## src/rtl/regfile_2r1w.sv

```systemverilog
// regfile_2r1w: DEPTH x WIDTH flop-based register file with two registered
// read ports and one write port. Optional hardwired zero register and
// optional same-edge write-to-read forwarding.
//
// Read handshake: a read request is ren_x=1 with raddr_x at a rising edge.
// There is no ready; every request is served. rvalid_x is high for exactly
// the cycle after each requesting edge. rdata_x is meaningful while rvalid_x
// is high and holds its last value otherwise.
module regfile_2r1w #(
    parameter int WIDTH    = 32,
    parameter int DEPTH    = 32,
    parameter int ZERO_REG = 1,
    parameter int BYPASS   = 1,
    localparam int AW      = $clog2(DEPTH)
) (
    input  logic             clk,
    input  logic             rst_n,
    input  logic             we,
    input  logic [AW-1:0]    waddr,
    input  logic [WIDTH-1:0] wdata,
    input  logic             ren_a,
    input  logic [AW-1:0]    raddr_a,
    output logic [WIDTH-1:0] rdata_a,
    output logic             rvalid_a,
    input  logic             ren_b,
    input  logic [AW-1:0]    raddr_b,
    output logic [WIDTH-1:0] rdata_b,
    output logic             rvalid_b
);

    // DEPTH in address width plus one bit, so DEPTH=2**AW still compares correctly.
    localparam logic [AW:0] DEPTH_W = (AW + 1)'(DEPTH);

    logic [WIDTH-1:0] mem_q [DEPTH];
    logic [WIDTH-1:0] mem_d [DEPTH];
    logic             wr_ok;

    // Index 0 is port A, index 1 is port B.
    logic [1:0]            ren;
    logic [1:0][AW-1:0]    raddr;
    logic [1:0][WIDTH-1:0] rdata_q;
    logic [1:0][WIDTH-1:0] rdata_d;
    logic [1:0]            rvalid_q;
    logic [1:0]            rvalid_d;

    assign ren   = {ren_b, ren_a};
    assign raddr = {raddr_b, raddr_a};

    assign rdata_a  = rdata_q[0];
    assign rdata_b  = rdata_q[1];
    assign rvalid_a = rvalid_q[0];
    assign rvalid_b = rvalid_q[1];

    // A write lands only for an in-range address that is not the hardwired zero register.
    always_comb begin
        wr_ok = we && ({1'b0, waddr} < DEPTH_W) && !((ZERO_REG != 0) && (waddr == '0));
    end

    // Next storage contents: unchanged except the accepted write target.
    always_comb begin
        for (int i = 0; i < DEPTH; i++) begin
            mem_d[i] = mem_q[i];
        end
        if (wr_ok) begin
            mem_d[waddr] = wdata;
        end
    end

    // Read-port next state: out-of-range and zero register read 0, forwarding beats storage.
    always_comb begin
        rdata_d  = rdata_q;
        rvalid_d = ren;
        for (int p = 0; p < 2; p++) begin
            if (ren[p]) begin
                if ({1'b0, raddr[p]} >= DEPTH_W) begin
                    rdata_d[p] = '0;
                end else if ((ZERO_REG != 0) && (raddr[p] == '0)) begin
                    rdata_d[p] = '0;
                end else if ((BYPASS != 0) && wr_ok && (waddr == raddr[p])) begin
                    rdata_d[p] = wdata;
                end else begin
                    rdata_d[p] = mem_q[raddr[p]];
                end
            end
        end
    end

    // State update; asynchronous reset clears every entry and both read ports.
    always_ff @(posedge clk or negedge rst_n) begin
        if (!rst_n) begin
            for (int i = 0; i < DEPTH; i++) begin
                mem_q[i] <= '0;
            end
            rdata_q  <= '0;
            rvalid_q <= '0;
        end else begin
            mem_q    <= mem_d;
            rdata_q  <= rdata_d;
            rvalid_q <= rvalid_d;
        end
    end

endmodule

```

## config.mk

```make
export PLATFORM = ihp-sg13g2
export DESIGN_NAME = regfile_2r1w
export DESIGN_NICKNAME = d
export VERILOG_FILES = /design/src/rtl/regfile_2r1w.sv
export SDC_FILE = /design/constraint.sdc
export NUM_CORES = 2
export LEC_CHECK = 0
export BUFFER_PORTS_ARGS = -buffer_cell sg13g2_buf_1
export CAP_MARGIN = 20
export CORE_MARGIN = 25
export CORE_UTILIZATION = 50
export CTS_CLUSTER_DIAMETER = 40
export CTS_CLUSTER_SIZE = 8
export DETAILED_ROUTE_END_ITERATION = 16
export PLACE_DENSITY = 0.69
export SLEW_MARGIN = 40
export SYNTH_ARGS = -nofsm -noshare
export SYNTH_HDL_FRONTEND = slang
export SYNTH_SLANG_ARGS = --single-unit
```

## constraint.sdc

```tcl
create_clock -name clk -period 2.2 [get_ports clk]
set_input_delay 0.55 -clock clk [delete_from_list [all_inputs] [get_ports clk]]
set_output_delay 0.55 -clock clk [all_outputs]
set_load 0.005 [all_outputs]
```

==> impl_metrics.toml <==
[run_status]
status = "complete, but fails checks"
violations = "max-fanout violations"

[setup_path]
startpoint_type = "primary input"
required_ns = 2.50
crit_fanout = 8
max_stage_delay_ns = 0.19
critPathKind = "in2reg"
endpoint_kind = "flip-flop"
crit_chain = "buf_1 > buf_8 > buf_8 > buf_8 > buf_8 > buf_1 > buf_1 > mux2_1 > mux4_1 > nand2b_1 > nand3_1 > o21ai_1"
cp.arrival_ns = 2.11
crit_top_cell = "buf_8"
reg2reg_slack_ns = 0.87
slowest_stage = "buf_1"
rr_worst_depth = 5

[floorplan]
dieArea_sq_um = 259000
die_y_um = 509
core_sq_um = 210000
die_w_um = 509
num_rows = 121
initial_utilization_pct = 50.2
io_pins = 118
taps = 0

[global_route]
grt_max_degree = 17
grt_use_total_pct = 13.3
grt_pass1_wl_mm = 384
grt_overflow = 0
antenna_found_initial = 1
grt_pass1_vias = 42100

[logic_synthesis]
synth_common_cells = "mux2_1, dfrbpq_1, mux4_1"
yosys_most_used_dff = "dfrbpq_1"
yosys.area.top_type = "dfrbpq_1"
synth_compound_area_share_pct = 3.36
ys_types = 33
syn_nets = 4292
netlist_area_sq_um = 105000
ys_seq_area_share_pct = 49.2
synth_comb_area_leader = "multiplexers"
synth.area.top_cells = "dfrbpq_1, mux2_1, mux4_1, buf_4, buf_8"
avgSynthCellArea_sq_um = 24.8
synth_cells = 4240
yosys_warnings = 1
yosysMostFrequentCell = "mux2_1"
muxShareOfSynthArea_pct = 36.0
yosys.area_share.simple_pct = 5.25
synth-seq-cells = 1058
netlist.area_leader.share_pct = 49.2
synthXorXnorAreaFrac_pct = 0.110

[power_and_ir_drop]
power_mw = 66.8
seq_power_share_pct = 49.1
p_int_mw = 54.3
switching_power_mw = 12.5
power.share.clock_pct = 39.7
leakagePower_nw = 6500
power_frac_comb_pct = 11.1
ir_worst_vdd_v = 0.00672
netSwitchingFraction_pct = 18.7
power_density_nw_per_um2 = 537

[hold_path]
hold_class = "in2reg"
min_path_cells = 1

[drt]
wl_mm = 274
antenna_left = 0
drt-vias-per-instance = 7.88
drtPass1Iterations = 5
wl_per_cell_um = 52.2
drc = 0
vias = 41400
drt_iter0_drc = 3008

[clock_tree]
htreeDepth = 5
clockBufferDepth = 4
cts_sinks = 1058
clk_pin_slew_ns = 0.02
cts_resized = 0
cts_setup_buffers = 0
cts_tree = "done"
postCtsHoldBufs = 0
cts_root_buffer = "buf_16"
numCtsBuffers = 241
insertion_delay_ns = 0.43

[final_layout]
final_util_pct = 59.3
layout.nets = 5165
areaGrowthSynthToFinish_pct = 18.1
final_cells = 5250
insertedDiodeCount = 0
fillCellCount = 9639
layout-drive-gt1-share_pct = 15.3

[timing]
fin_crit_ns = 1.80
slew_violations = 0
drv_fanout = 1
worst_pin_slew_ns = 0.616
slew_headroom_pct = 75.4
fin_worst_skew_ns = 0.00808
report.final.hold_viol_count = 0
grt_setup_unrepaired = "no"
fmax_ghz = 0.555
setup_violations = 0
fin_crit_sh_pct = 81.9
fin_hold_ws_ns = 0.256

[placement]
dp_cells = 4870
hpwl_mm = 205
gp_congestion = 0.531
portBuffers = 117

[flow_run]
max_cap_violations = 0
[per-layer routing]
layer,global-route usage [%],part of all wire [%],up-vias,routed length (um)
Metal1,-,-,19000,-
Metal2,30.4,47,20600,130000
Metal3,22.6,47,1693,128000
Metal4,0.763,5.2,81,14100
Metal5,0.162,0.55,-,1500
[worst paths after layout]
| kind | start | to |
|---|---|---|
| hold / removal | ren_b | rvalid_q[1] |
| max in group asynchronous | rst_n | mem_q[280] |
| setup / recovery | raddr_a[2] | rdata_a[15] |
| min in group asynchronous | rst_n | rvalid_q[1] |
| setup reg to reg | mem_q[72] | rdata_a[8] |
| hold reg to reg | mem_q[793] | mem_q[793] |
[cells in the final DEF (no fill, tap or decap)]
master    Yosys  routed
nor2b_1      32      32
nand4_1      37      37
mux4_1      376     376
inv_4         0      18
o21ai_1     142     142
nor2_1      110     110
buf_16        2     276
or3_1         7       7
xor2_1        2       2
buf_4       133      97
buf_2       149     230
nor3_2        1       1
and2_1        4       4
a22oi_1      89      89
xnor2_1       6       6
buf_1       169     697
and4_1        4       4
a21o_1       17      17
inv_1        17      51
dfrbpq_1   1058    1058
nand3_1      88      88
nand2_1     101     101
nand3b_1     16      16
a221oi_1     59      59
buf_8        69     152
inv_2         2      30
nand2b_1    121     121
nor4_2        1       1
a21oi_1      23      23
nor3_1       55      55
or4_1         2       2
nor4_1       23      23
mux2_1     1302    1302
or2_1        23      23
[cell type report]
| type | count | area [sq um] | area share, % |
|---|---|---|---|
| timing repair buffer | 1152 | 11800 | 9.47 |
| sequential | 1058 | 51800 | 41.7 |
| multi-input combinational | 2641 | 47100 | 37.9 |
| clock buffer | 300 | 12900 | 10.4 |
| clock inverter | 80 | 584 | 0.470 |
| inverter | 19 | 107 | 0.0861 |
[logic make-up (layout without fill, tap and decap cells)]
kind of cell,after synthesis,count (layout)
xor gates and xnor gates,8,8
muxes,1678,1678
DFF,1058,1058
buffers and inverters,541,1551
and+or+nand+nor,625,625
AOI/OAI and AO/OA,330,330
[flip-flops by register name, indices dropped and copies added, names as in the netlist]
name and count:
mem_q 992, rdata_a 32, rdata_b 32, rvalid_q 2
[power by group through the flow]
| stage | sequential [mW] | clock, mW | combinational, mW |
|---|---|---|---|
| 6_report | 32.8 | 26.5 | 7.44 |
| 5_1_grt | 33.1 | 27.2 | 7.88 |
| 4_1_cts | 32.7 | 26.4 | 7.36 |
| 3_5_place_dp | 32.9 | 0 | 7.28 |
| 3_3_place_gp | 32.8 | 0 | 7.18 |
| 2_1_floorplan | 32.1 | 0 | 5.46 |
[worst max-delay path: cells and delay by family]
family	cells	cell delay, ns
buffers and inverters	7	0.98
multiplexers	2	0.35
AND/OR/NAND/NOR	2	0.16
AO/OA/AOI/OAI	1	0.06
[per-stage QoR]
stage | area [sq um] | worst slack, ns | setup TNS [ns]
finish | 124000 | 0.398 | 0
global route | 124000 | 0.419 | 0
CTS | 124000 | 0.488 | 0
detailed placement | 111000 | -0.0274 | -0.0274
global placement | 111000 | 0.0351 | 0
floorplan | 105000 | 0.591 | 0
No activity file was read; power rests on OpenSTA's default activity.
